==> src/rtl/stopwatch_core.sv <==
// Stopwatch timekeeping core: button conditioning, 0.01 s prescaler and SS.hh BCD count.
// Define STOPWATCH_LAP_EN to build the lap (display freeze) feature; the default build omits it.
module stopwatch_core #(
  parameter int unsigned CLK_HZ  = 100000000,
  parameter int unsigned TICK_HZ = 100
) (
  input  logic       clk,
  input  logic       reset,
  input  logic       startStop,
  input  logic       clear,
  input  logic       lap,
  output logic [3:0] digit1,
  output logic [3:0] digit2,
  output logic [3:0] digit3,
  output logic [3:0] digit4,
  output logic       running,
  output logic       maxed
);

  localparam int unsigned DIV = CLK_HZ / TICK_HZ;
  localparam int unsigned PW  = $clog2(DIV);
  localparam logic [PW-1:0] PRESC_LAST = PW'(DIV - 1);

  localparam int BTN_SS  = 0;
  localparam int BTN_CLR = 1;
`ifdef STOPWATCH_LAP_EN
  localparam int BTN_LAP = 2;
  localparam int NBTN    = 3;
`else
  localparam int NBTN    = 2;
`endif

  typedef enum logic [1:0] {IDLE, RUN, PAUSE, MAXED} state_e;
  typedef logic [3:0][3:0] bcd4_t;

  logic [NBTN-1:0] btn_raw;
  logic [NBTN-1:0] btn_meta_q, btn_meta_d;
  logic [NBTN-1:0] btn_sync_q, btn_sync_d;
  logic [NBTN-1:0] btn_prev_q, btn_prev_d;
  logic [NBTN-1:0] btn_pulse;
  logic            ss_pulse, clr_pulse;

  state_e          state_q, state_d;
  logic [PW-1:0]   presc_q, presc_d;
  bcd4_t           dig_q, dig_d;
  logic            running_q, running_d;
  logic            maxed_q, maxed_d;
  logic            tick;
  logic            at_max;

`ifdef STOPWATCH_LAP_EN
  assign btn_raw = {lap, clear, startStop};
`else
  assign btn_raw = {clear, startStop};
  logic lap_unused;
  assign lap_unused = lap;
`endif

  // Two-flop synchronizer followed by a one-cycle rising-edge detector per button.
  always_comb begin
    btn_meta_d = btn_raw;
    btn_sync_d = btn_meta_q;
    btn_prev_d = btn_sync_q;
    btn_pulse  = btn_sync_q & ~btn_prev_q;
  end

  assign ss_pulse  = btn_pulse[BTN_SS];
  assign clr_pulse = btn_pulse[BTN_CLR];

  function automatic bcd4_t bcd_inc(input bcd4_t v);
    bcd4_t r;
    logic  carry;
    r     = v;
    carry = 1'b1;
    for (int i = 0; i < 4; i++) begin
      if (carry) begin
        if (r[i] == 4'd9) begin
          r[i] = 4'd0;
        end else begin
          r[i]  = r[i] + 4'd1;
          carry = 1'b0;
        end
      end
    end
    return r;
  endfunction

  assign tick   = (state_q == RUN) && (presc_q == PRESC_LAST);
  assign at_max = (dig_q == {4'd9, 4'd9, 4'd9, 4'd9});

  always_comb begin
    // NOTE: every signal gets a default first so no path through the case leaves it unassigned (no latch).
    state_d = state_q;
    presc_d = presc_q;
    dig_d   = dig_q;

    if (state_q == RUN) begin
      presc_d = tick ? '0 : presc_q + 1'b1;
    end

    unique case (state_q)
      IDLE: begin
        if (ss_pulse) state_d = RUN;
      end
      RUN: begin
        if (tick && at_max) begin
          state_d = MAXED;
        end else begin
          if (tick) dig_d = bcd_inc(dig_q);
          if (ss_pulse) state_d = PAUSE;
        end
      end
      PAUSE: begin
        if (clr_pulse) begin
          state_d = IDLE;
          presc_d = '0;
          dig_d   = '0;
        end else if (ss_pulse) begin
          state_d = RUN;
        end
      end
      MAXED: begin
        if (clr_pulse) begin
          state_d = IDLE;
          presc_d = '0;
          dig_d   = '0;
        end
      end
      default: state_d = IDLE;
    endcase

    running_d = (state_d == RUN);
    maxed_d   = (state_d == MAXED);
  end

  always_ff @(posedge clk or posedge reset) begin
    if (reset) begin
      btn_meta_q <= '0;
      btn_sync_q <= '0;
      btn_prev_q <= '0;
      state_q    <= IDLE;
      presc_q    <= '0;
      dig_q      <= '0;
      running_q  <= 1'b0;
      maxed_q    <= 1'b0;
    end else begin
      // NOTE: non-blocking assignments so every flop samples pre-edge values, whatever the statement order.
      btn_meta_q <= btn_meta_d;
      btn_sync_q <= btn_sync_d;
      btn_prev_q <= btn_prev_d;
      state_q    <= state_d;
      presc_q    <= presc_d;
      dig_q      <= dig_d;
      running_q  <= running_d;
      maxed_q    <= maxed_d;
    end
  end

  assign running = running_q;
  assign maxed   = maxed_q;

`ifdef STOPWATCH_LAP_EN
  logic  frozen_q, frozen_d;
  bcd4_t disp_q, disp_d;

  // The display copy tracks the next count unless frozen, so release shows the live count at once.
  always_comb begin
    frozen_d = frozen_q;
    if (frozen_q) begin
      if (btn_pulse[BTN_LAP] || clr_pulse || (state_d != RUN)) frozen_d = 1'b0;
    end else if ((state_q == RUN) && (state_d == RUN) && btn_pulse[BTN_LAP]) begin
      frozen_d = 1'b1;
    end
    disp_d = frozen_d ? disp_q : dig_d;
  end

  always_ff @(posedge clk or posedge reset) begin
    if (reset) begin
      frozen_q <= 1'b0;
      disp_q   <= '0;
    end else begin
      frozen_q <= frozen_d;
      disp_q   <= disp_d;
    end
  end

  assign {digit4, digit3, digit2, digit1} = disp_q;
`else
  assign {digit4, digit3, digit2, digit1} = dig_q;
`endif

endmodule

==> config.mk <==
export PLATFORM = asap7
export DESIGN_NAME = stopwatch_core
export DESIGN_NICKNAME = d
export VERILOG_FILES = /design/src/rtl/stopwatch_core.sv
export SDC_FILE = /design/constraint.sdc
export NUM_CORES = 1
export LEC_CHECK = 0
export BUFFER_PORTS_ARGS = -buffer_cell BUFx4_ASAP7_75t_R
export CAP_MARGIN = 30
export CORE_MARGIN = 2.5
export CORE_UTILIZATION = 50
export CORNER = TC
export DETAILED_ROUTE_END_ITERATION = 8
export PLACE_DENSITY = 0.82
export RECOVER_POWER = 25
export SLEW_MARGIN = 10
export SYNTH_ARGS = -nofsm -noshare
export SYNTH_HDL_FRONTEND = slang
export SYNTH_SLANG_ARGS = --single-unit
==> constraint.sdc <==
# times in ps, capacitances in fF
create_clock -name clk -period 403 [get_ports clk]
set_input_delay 60.45 -clock clk [delete_from_list [all_inputs] [get_ports clk]]
set_output_delay 60.45 -clock clk [all_outputs]
set_load 2 [all_outputs]
==> reports/metrics.csv, run 1 <==
stage,metric,value,unit
run_status,outcome,finished with violations,
run_status,violations,max-slew violations,
worst_setup_path,reg2reg_from,presc_q[3],
synth,synth_area,35.01,um2
sta,finalSetupTns,0,ps
floorplanning,coreArea,67.36,um2
pwr,total_power,382.4,uW
worst_setup_path,crit_fanout,5,
floorplanning,die_area,178.7,um2
sta,clock.fmax,2627,MHz
synth,synthArstFlopShare,1.000,
worst_setup_path,r2r_slack,22,ps
worst_setup_path,cp-startpoint,presc_q[3],
placed_design,gp_congestion,0.5434,
detailed_routing,routed-wl-m3,303,um
sta,layout_min_cycle_time,380.7,ps
worst_setup_path,r2r-end,presc_q[19],
sta,setup_viol,0,
clocking,post-cts-setup-buffers,0,
placed_design,io_buffers,21,
clocking,clk_latency,58,ps
synth,syn_inst,236,
detailed_routing,routedWlPerCell,1.622,um
detailed_routing,antenna_left,0,
clocking,cts_htree_levels,2,
placed_design,hpwl,436.1,um
synth,syn_avg_cell_area,0.1483,um2
sta,maxSlewHeadroom,-0.2286,
placed_design,place_inst,365,
grt,grt_pass1_vias,2202,
clocking,holdBufCountCts,0,
sta,whs,6.211,ps
worst_setup_path,max_stage_delay,80,ps
worst_setup_path,endpoint,presc_q[19],
worst_setup_path,critical_path_required,444,ps
sta,rsz0062_at_grt,false,
layout,layout.nets,317,
grt,grt_start_max_net_pins,47,
synth,ys_seq_area_frac,0.4981,
sta,period_share,0.9446,
clocking,cts_tree,built,
worst_setup_path,reg2reg_depth,7,
detailed_routing,drc,0,
layout,drive_gt1_frac,0.2492,
clocking,clk_pin_slew_worst_paths,44,ps
layout,mostFrequentLayoutCells,"DFFASRHQNx1, TIEHIx1, INVx1",
layout,antenna_cells,0,
synth,ys_seq_elements,46,
layout,final_cells,373,
clocking,cts_buffers,5,
floorplanning,die_w,13.37,um
detailed_routing,drt_iter0_drc,104,
clocking,clock_path_buffers,2,
detailed_routing,drt_pass1_iterations,4,
worst_setup_path,worstSetupEndpointType,flip-flop,
layout,final_util,0.6158,
clocking,clock-sinks,46,
grt,grt_pass1_wl,1025,um
worst_setup_path,cp_common_cell,OR3x1,
detailed_routing,routed-wl-m4,51,um
grt,overflow,0,
sta,tightest_slew,393.1,ps
pwr,irDropWorstVdd,0.002461,V
floorplanning,initial_core_util,0.5197,
worst_setup_path,path_cells,OR4x1 -> OR3x1 -> OR5x1 -> OR3x1 -> OR2x2 -> XOR2x2 -> AND2x2,
floorplanning,die_h,13.37,um
detailed_routing,wl_m2,240,um
detailed_routing,dr_total_vias,2369,
layout,area_delta_synth_final,18.49,%
worst_setup_path,crit_slowest_cell,DFFASRHQNx1,
hold_path,hold_path_class,input pin to flip-flop,
worst_setup_path,start_kind,flip-flop,
sta,finalHoldViolCount,0,
synth,yosysUniqueCellTypes,31,
floorplanning,io_pins,23,
pwr,power_density,9218,nW/um2
synth,yosys_warnings,1,
worst_setup_path,path_class,flip-flop to flip-flop,
worst_setup_path,arrival,421,ps
detailed_routing,vias_per_cell,6.351,
sta,finalClockSkew,8.509,ps
clocking,cts_root_buf,BUFx2,
clocking,cts_resized,0,
synth,ys.flop_type,DFFASRHQNx1,
pwr,power_leakage,0.02955,uW
sta,drv_slew,47,
detailed_routing,wirelength,605,um
floorplanning,row_count,30,
run,cap_violations,0,
grt,track_usage,0.04256,
-- state kept, by name (all words and copies together) (netlist names) --
register    flops
state_q         2
maxed           1
digit4          4
btn_meta_q      2
digit2          4
presc_q        20
btn_prev_d      2
btn_prev_q      2
digit1          4
digit3          4
running         1
-- cell usage after synthesis, types with 2 or more instances --
cell type     n  area [um2]
OA21x2        2      0.2041
AOI21x1       2      0.2333
NAND2x1      15       1.312
BUFx6f        2      0.2916
AO21x1        6      0.5249
INVx1        31       1.356
OR2x2         7      0.6124
OAI21x1      14       1.633
NOR2x1        7      0.6124
AND3x1       19       1.662
XNOR2x2       4      0.6415
OR5x1         7      0.8165
AO32x1        4      0.4666
DFFASRHQNx1  46       17.44
OR3x1        20       1.750
XOR2x2        5      0.8019
OA211x2       4      0.4666
AND4x1        2      0.2041
OR4x1        12       1.225
AND2x2       14       1.225
BUFx2         3      0.2187
-- metrics by stage --
stage	setup WS, ps	instance area (um2)
5_1_grt	13.47	41.48
4_1_cts	24.31	41.49
6_report	22.33	41.48
2_1_floorplan	44.78	36.97
3_5_place_dp	35.08	40.90
3_3_place_gp	38.16	40.90
-- power by group --
part / switching [uW] / leakage (uW) / internal, uW
clock: 44.2 / 0.000588 / 17.4
sequential: 25.2 / 0.00710 / 132
combinational: 83.5 / 0.0219 / 80.3
total: 153 / 0.0296 / 229
-- per-layer routing --
layer	global-route usage	part of all wire	up-vias
M7	0	0	-
M6	0	0	0
M5	0.009498	0.015	0
M4	0.01376	0.084	16
M3	0.08286	0.50	117
M2	0.1001	0.40	1325
M1	-	-	911
-- critical path: cells and delay by family, from the launching register on --
kind          cells  cell delay [ps]
xor+xnor          1               33
flops             1               80
simple gates      6              250
-- cells by family (layout without fill, tap and decap cells) --
group,count (synthesis),after routing,synth area share
buffers and inverters,39,71,0.06497
AO/OA/AOI/OAI,34,34,0.1100
XOR/XNOR,10,10,0.04623
flip-flops,46,46,0.4981
other,1,46,0.001249
AND/OR/NAND/NOR,106,106,0.2795
-- worst min path at each step --
| stage | start | end | slack (ps) | cells past startpoint |
|---|---|---|---|---|
| 6_report | startStop | btn_meta_q[0] | 6 | 1 |
| 5_1_grt | startStop | btn_meta_q[0] | 0.8 | 1 |
| 4_1_cts | startStop | btn_meta_q[0] | 4 | 1 |
| 3_5_place_dp | btn_meta_q[0] | btn_prev_d[0] | 48 | 1 |
| 2_1_floorplan | btn_meta_q[0] | btn_prev_d[0] | 47 | 1 |
| 3_3_place_gp | btn_meta_q[0] | btn_prev_d[0] | 47 | 1 |
-- final cells by class --
type	count	area, um2
clock inverters	2	0.1604
fillers	376	25.88
tie cells	46	2.012
well taps	60	1.750
multi-input cells	150	15.25
flip-flops and latches	46	17.44
clock buffers	6	0.4374
inverters	32	1.414
repair buffers	31	3.018
Note: power is estimated with default switching activity, not from simulation.
==> inputs of run 2 (changes only) <==
Settings changed: CELL_PAD_IN_SITES_DETAIL_PLACEMENT from default to 1, CELL_PAD_IN_SITES_GLOBAL_PLACEMENT from default to 2, CORE_UTILIZATION 50 to 41, PLACE_DENSITY 0.82 to 0.93.
==> run 2 against run 1 <==
Net effect:
- the run still ends with max-slew violations unresolved
- flip-flop and latch count is the same
- via count is 1.3% lower
- critical path depth unchanged
- clock-buffer cell count grew 2
- wire length is 8.8% higher
- largest power group is now sequential cells
==> reports/metrics.csv, run 2 (synthesis results as in run 1) <==
stage,metric,value,unit,change
pwr,p_switching,151.1,uW,-1.2%
placed_design,gp_congestion,0.5307,,-2.3%
placed_design,place_inst,370,,+1.4%
worst_setup_path,max_stage_delay,80,ps,about the same
sta,rsz0062_at_grt,false,,
detailed_routing,routed-wl-m3,326,um,+7.6%
floorplanning,die_h,14.24,um,+6.5%
grt,grt_pass1_wl,1073,um,+4.7%
placed_design,io_buffers,21,,unchanged
sta,finalHoldViolCount,0,,unchanged
sta,whs,21.74,ps,+15.53 ps
clocking,cts_root_buf,BUFx2,,
sta,finalSetupTns,0,ps,unchanged
pwr,intPower,243.4,uW,+6.1%
worst_setup_path,worstSetupEndpointType,flip-flop,,
sta,setup_viol,0,,unchanged
layout,antenna_cells,0,,unchanged
worst_setup_path,crit_slowest_cell,DFFASRHQNx1,,
layout,area_delta_synth_final,19.78,%,
floorplanning,die_w,14.24,um,+6.5%
grt,grt_pass1_vias,2251,,+2.2%
clocking,post-cts-setup-buffers,0,,unchanged
detailed_routing,wl_m2,281,um,+17%
floorplanning,io_pins,23,,unchanged
floorplanning,die_area,202.8,um2,+13%
clocking,clock_path_buffers,2,,unchanged
clocking,cts_tree,built,,
detailed_routing,antenna_left,0,,unchanged
detailed_routing,drt_iter0_drc,66,,-37%
clocking,cts_htree_levels,2,,unchanged
grt,overflow,0,,unchanged
sta,maxSlewHeadroom,-0.2107,,+0.01784
pwr,combPwrFrac,0.402,,-0.027
pwr,power_leakage,0.02999,uW,+1.5%
clocking,clk_latency,57,ps,about the same
worst_setup_path,start_kind,flip-flop,,
floorplanning,initial_core_util,0.4280,,-0.09171
sta,clock.fmax,2644,MHz,+0.63%
detailed_routing,drc,0,,unchanged
layout,largest_register,presc_q,,
worst_setup_path,cp_common_cell,OR3x1,,
clocking,clock-sinks,46,,unchanged
detailed_routing,routedWlPerCell,1.732,um,+6.8%
worst_setup_path,critical_path_required,444,ps,about the same
sta,finalClockSkew,6.768,ps,-1.740 ps
worst_setup_path,arrival,420,ps,-2 ps
sta,period_share,0.9386,,-0.005950
detailed_routing,drt_pass1_iterations,3,,-1
detailed_routing,dr_total_vias,2339,,-1.3%
clocking,holdBufCountCts,0,,unchanged
worst_setup_path,path_buf_inv,0,,unchanged
clocking,cts_buffers,5,,unchanged
hold_path,hold_path_class,input pin to flip-flop,,
sta,layout_min_cycle_time,378.3,ps,-2.398 ps
sta,drv_slew,47,,unchanged
pwr,pwr-share-seq,0.406,,-0.004
worst_setup_path,path_cells,OR4x1 -> OR3x1 -> OR5x1 -> OR3x1 -> OR2x2 -> XOR2x2 -> AND2x2,,
detailed_routing,wirelength,658,um,+8.8%
floorplanning,row_count,33,,+10%
worst_setup_path,path_class,flip-flop to flip-flop,,
detailed_routing,vias_per_cell,6.155,,-3.1%
worst_setup_path,crit_fanout,5,,unchanged
pwr,irDropWorstVdd,0.002347,V,-4.6%
layout,layout.nets,318,,+0.32%
clocking,clk_pin_slew_worst_paths,42,ps,about the same
sta,tightest_slew,387.4,ps,-5.709 ps
worst_setup_path,path_delay_family,simple AND/OR/NAND/NOR gates,,
pwr,total_power,394.6,uW,+3.2%
layout,largest_reg_flops,20,,unchanged
run_status,violations,max-slew violations,,
floorplanning,coreArea,81.79,um2,+21%
pwr,switching_share,0.3830,,-0.01701
run_status,outcome,finished with violations,,
run,cap_violations,0,,unchanged
layout,mostFrequentLayoutCells,"DFFASRHQNx1, TIEHIx1, INVx1",,
clocking,cts_resized,0,,unchanged
layout,drive_gt1_frac,0.2516,,+0.002391
grt,track_usage,0.04081,,-0.001746
pwr,clockPowerShare,0.192,,+0.031
detailed_routing,routed-wl-m4,39,um,-24%
pwr,power_density,9411,nW/um2,+2.1%
layout,final_cells,380,,+1.9%
grt,grt_start_max_net_pins,47,,unchanged
placed_design,hpwl,488.3,um,+12%
==> run 2: cell types whose count changed in the layout (fill, tap and decap cells not counted) <==
cell / delta
BUFx10: +1
INVx3: -1
BUFx8: +1
BUFx3: -1
INVx4: -1
BUFx2: +2
==> run 2: path summary, 6_finish.rpt <==
path | startpoint | slack, ps | cells past startpoint | to
worst max-delay path | presc_q[0] | 25 | 7 | presc_q[17]
worst min-delay path | clear | 22 | 2 | btn_meta_q[1]
worst max register to register | presc_q[0] | 25 | 7 | presc_q[17]
worst min register to register | btn_meta_q[0] | 45 | 1 | btn_prev_d[0]
max in group asynchronous | reset | 236 | 2 | digit3[3]
min in group asynchronous | reset | 107 | 2 | maxed
==> run 2: metal layers <==
layer | share of wire | vias to the layer above | track usage
M6 | 0 | 0 | 0
M2 | 0.43 | 1323 | 0.09339
M5 | 0.015 | 0 | 0.01048
M1 | - | 913 | -
M4 | 0.059 | 16 | 0.01168
M7 | 0 | - | 0
M3 | 0.50 | 87 | 0.08242
==> run 2: final cells by class <==
| class | count | area [um2] |
|---|---|---|
| well taps | 66 | 1.925 |
| tie cells | 46 | 2.012 |
| multi-input cells | 150 | 15.25 |
| repair buffers | 32 | 3.076 |
| fillers | 555 | 39.86 |
| flip-flops and latches | 46 | 17.44 |
| inverters | 32 | 1.414 |
| clock buffers | 8 | 0.8165 |
==> run 2: metrics by stage <==
step                      instance area [um2]  worst slack (ps)    util
final                                   41.93             24.72  0.5127
after floorplan                         36.97             44.78       -
after global placement                  40.98             37.03  0.5011
after global routing                    41.93             16.11  0.5127
after CTS                               41.80             23.33  0.5111
after detailed placement                40.98             31.23  0.5011
==> run 2: power groups by stage <==
stage	clock (uW)	sequential, uW	combinational (uW)
floorplan	0	162	118
global placement	0	163	158
detailed placement	0	164	160
CTS	77.5	160	160
global route	81.6	162	167
finish	75.7	160	159
==> inputs of run 3 (changes only) <==
Settings changed: SETUP_SLACK_MARGIN from default to 50.0.
==> run 3 against run 2 <==
Net effect:
- the run still ends with max-slew violations unresolved
- non-clock buffer count is 23 higher
- die area stayed put
- largest cell class unchanged
- clock-buffer cell count shrank 1
- sequential share of layout area decreased by 2.3 points
- core utilization grew 2.9 points
- cell count increased by 6.3%
- design area increased by 5.7%
- global-route usage up 0.078 points
- via count grew 6.8%
- critical endpoint is now digit1[3]
==> reports/metrics.csv, run 3 (synthesis results as in run 1) <==
stage,metric,value,unit,change
hold_path,hold_path_class,input pin to flip-flop,,
layout,fillers,592,,+6.7%
floorplanning,coreArea,81.79,um2,unchanged
clocking,clock_path_buffers,2,,unchanged
layout,area_delta_synth_final,26.65,%,
detailed_routing,wl_m2,271,um,-3.6%
sta,maxSlewHeadroom,-0.2364,,-0.02571
detailed_routing,drc,0,,unchanged
layout,largest_register,presc_q,,
detailed_routing,routed-wl-m3,362,um,+11%
detailed_routing,drt_pass1_iterations,4,,+1
clocking,cts_tree,built,,
run_status,outcome,finished with violations,,
worst_setup_path,arrival,390,ps,-29 ps
floorplanning,row_count,33,,unchanged
clocking,clock-sinks,46,,unchanged
pwr,power_density,9319,nW/um2,-0.97%
floorplanning,io_pins,23,,unchanged
worst_setup_path,crit_fanout,4,,-1
sta,tightest_slew,395.7,ps,+8.226 ps
detailed_routing,wirelength,693,um,+5.3%
layout,final_util,0.5421,,+0.02941
sta,rsz0062_at_grt,true,,
floorplanning,die_h,14.24,um,unchanged
grt,grt_start_max_net_pins,47,,unchanged
clocking,clk_pin_slew_worst_paths,44,ps,about the same
layout,mostFrequentLayoutCells,"DFFASRHQNx1, TIEHIx1, INVx1, BUFx3, BUFx4",,
placed_design,io_buffers,21,,unchanged
grt,grt_pass1_wl,1096,um,+2.1%
clocking,cts_htree_levels,2,,unchanged
sta,finalClockSkew,7.218,ps,+0.4494 ps
sta,drv_slew,47,,unchanged
sta,finalHoldViolCount,0,,unchanged
layout,antenna_cells,0,,unchanged
sta,layout_min_cycle_time,350.6,ps,-27.63 ps
worst_setup_path,cp_common_cell,OR5x1,,
clocking,cts_root_buf,BUFx2,,
worst_setup_path,max_stage_delay,78,ps,-2 ps
detailed_routing,vias_per_cell,6.186,,+0.49%
placed_design,hpwl,480.8,um,-1.5%
layout,layout.nets,342,,+7.5%
sta,period_share,0.8701,,-0.06856
pwr,irDropWorstVdd,0.002331,V,-0.67%
placed_design,gp_congestion,0.5186,,-2.3%
sta,finalSetupTns,0,ps,unchanged
worst_setup_path,start_kind,flip-flop,,
worst_setup_path,path_class,flip-flop to flip-flop,,
detailed_routing,routed-wl-m4,47,um,+21%
grt,overflow,0,,unchanged
detailed_routing,dr_total_vias,2499,,+6.8%
clocking,clk_latency,57,ps,about the same
detailed_routing,antenna_left,0,,unchanged
grt,grt_pass1_vias,2299,,+2.1%
worst_setup_path,worstSetupEndpointType,flip-flop,,
run_status,violations,max-slew violations,,
floorplanning,die_area,202.8,um2,unchanged
sta,setup_viol,0,,unchanged
layout,largest_reg_flops,20,,unchanged
worst_setup_path,critical_path_required,443,ps,-2 ps
worst_setup_path,path_cells,NAND2x1 -> OR5x1 -> OR5x1 -> OA21x2 -> BUFx6f -> OR5x1 -> XNOR2x1 -> AND2x2,,
grt,track_usage,0.04159,,+0.0007757
detailed_routing,routedWlPerCell,1.715,um,-0.94%
run,cap_violations,0,,unchanged
detailed_routing,drt_iter0_drc,64,,-3.0%
layout,drive_gt1_frac,0.3107,,+0.05906
clocking,cts_buffers,5,,unchanged
floorplanning,initial_core_util,0.4280,,unchanged
pwr,power_leakage,0.03453,uW,+15%
floorplanning,die_w,14.24,um,unchanged
worst_setup_path,crit_slowest_cell,DFFASRHQNx1,,
sta,clock.fmax,2852,MHz,+7.9%
[run 3: cell types whose count changed in the layout (fill, tap and decap cells not counted), sizes merged]
cell | previous run | this run
NOR3 | 1 | 2
BUF | 40 | 62
INV | 32 | 33
[run 3: final timing paths]
kind / startpoint / to / slack, ps / cells after the start
setup / recovery: presc_q[13] / digit1[3] / 52 / 8
hold / removal: startStop / btn_meta_q[0] / 20 / 2
setup reg to reg: presc_q[13] / digit1[3] / 52 / 8
hold reg to reg: btn_meta_q[0] / btn_prev_d[0] / 45 / 1
max in group asynchronous: reset / digit2[0] / 231 / 2
min in group asynchronous: reset / presc_q[3] / 111 / 2
[run 3: routing by layer]
metal  track usage  up-vias  part of all wire
M7               0        -                 0
M5        0.008871        0             0.017
M2         0.09552     1426              0.39
M3         0.08422       92              0.52
M6               0        0                 0
M4         0.01286       18             0.068
M1               -      963                 -
[run 3: cell type report]
class / count / area [um2] / area share
clock buffer: 7 / 0.7436 / 0.01677
clock inverter: 1 / 0.08748 / 0.001973
inverter: 32 / 1.414 / 0.03190
multi-input combinational: 151 / 15.57 / 0.3512
sequential: 46 / 17.44 / 0.3933
tap: 66 / 1.925 / 0.04341
tie: 46 / 2.012 / 0.04538
timing repair buffer: 55 / 5.147 / 0.1161
[run 3: timing repair]
action	CTS	global route
pin swaps	4	16
gates resized for setup	2	3
setup endpoints to repair	12	13
cloned	0	1
hold buffers	0	2
setup buffers	11	14
endpoints found under the hold margin	0	2
[run 3: power by group]
| group | switching, uW | total, uW | internal [uW] |
|---|---|---|---|
| clock | 44.0 | 76.6 | 32.6 |
| sequential | 25.6 | 157 | 132 |
| combinational | 88.3 | 179 | 91.0 |
| total | 158 | 413 | 255 |
[run 3: worst max-delay path: cells and delay by family, from the launching register on]
| kind | cells | cell delay (ps) |
|---|---|---|
| AO/OA/AOI/OAI | 1 | 34 |
| XOR/XNOR | 1 | 16 |
| buffers and inverters | 1 | 21 |
| flip-flops | 1 | 78 |
| AND/OR/NAND/NOR | 5 | 182 |
[run 3: per-stage QoR]
stage	instance area, um2	hold WS (ps)	total power [uW]	cells	worst slack (ps)
floorplan	36.97	46.63	279.8	281	48.92
global placement	40.81	47.21	319.8	368	35.47
detailed placement	40.81	49.14	322.3	368	33.89
CTS	42.63	1.480	400.3	387	50.86
global route	44.34	15.88	429.9	404	46.59
finish	44.34	19.64	413.2	404	52.35
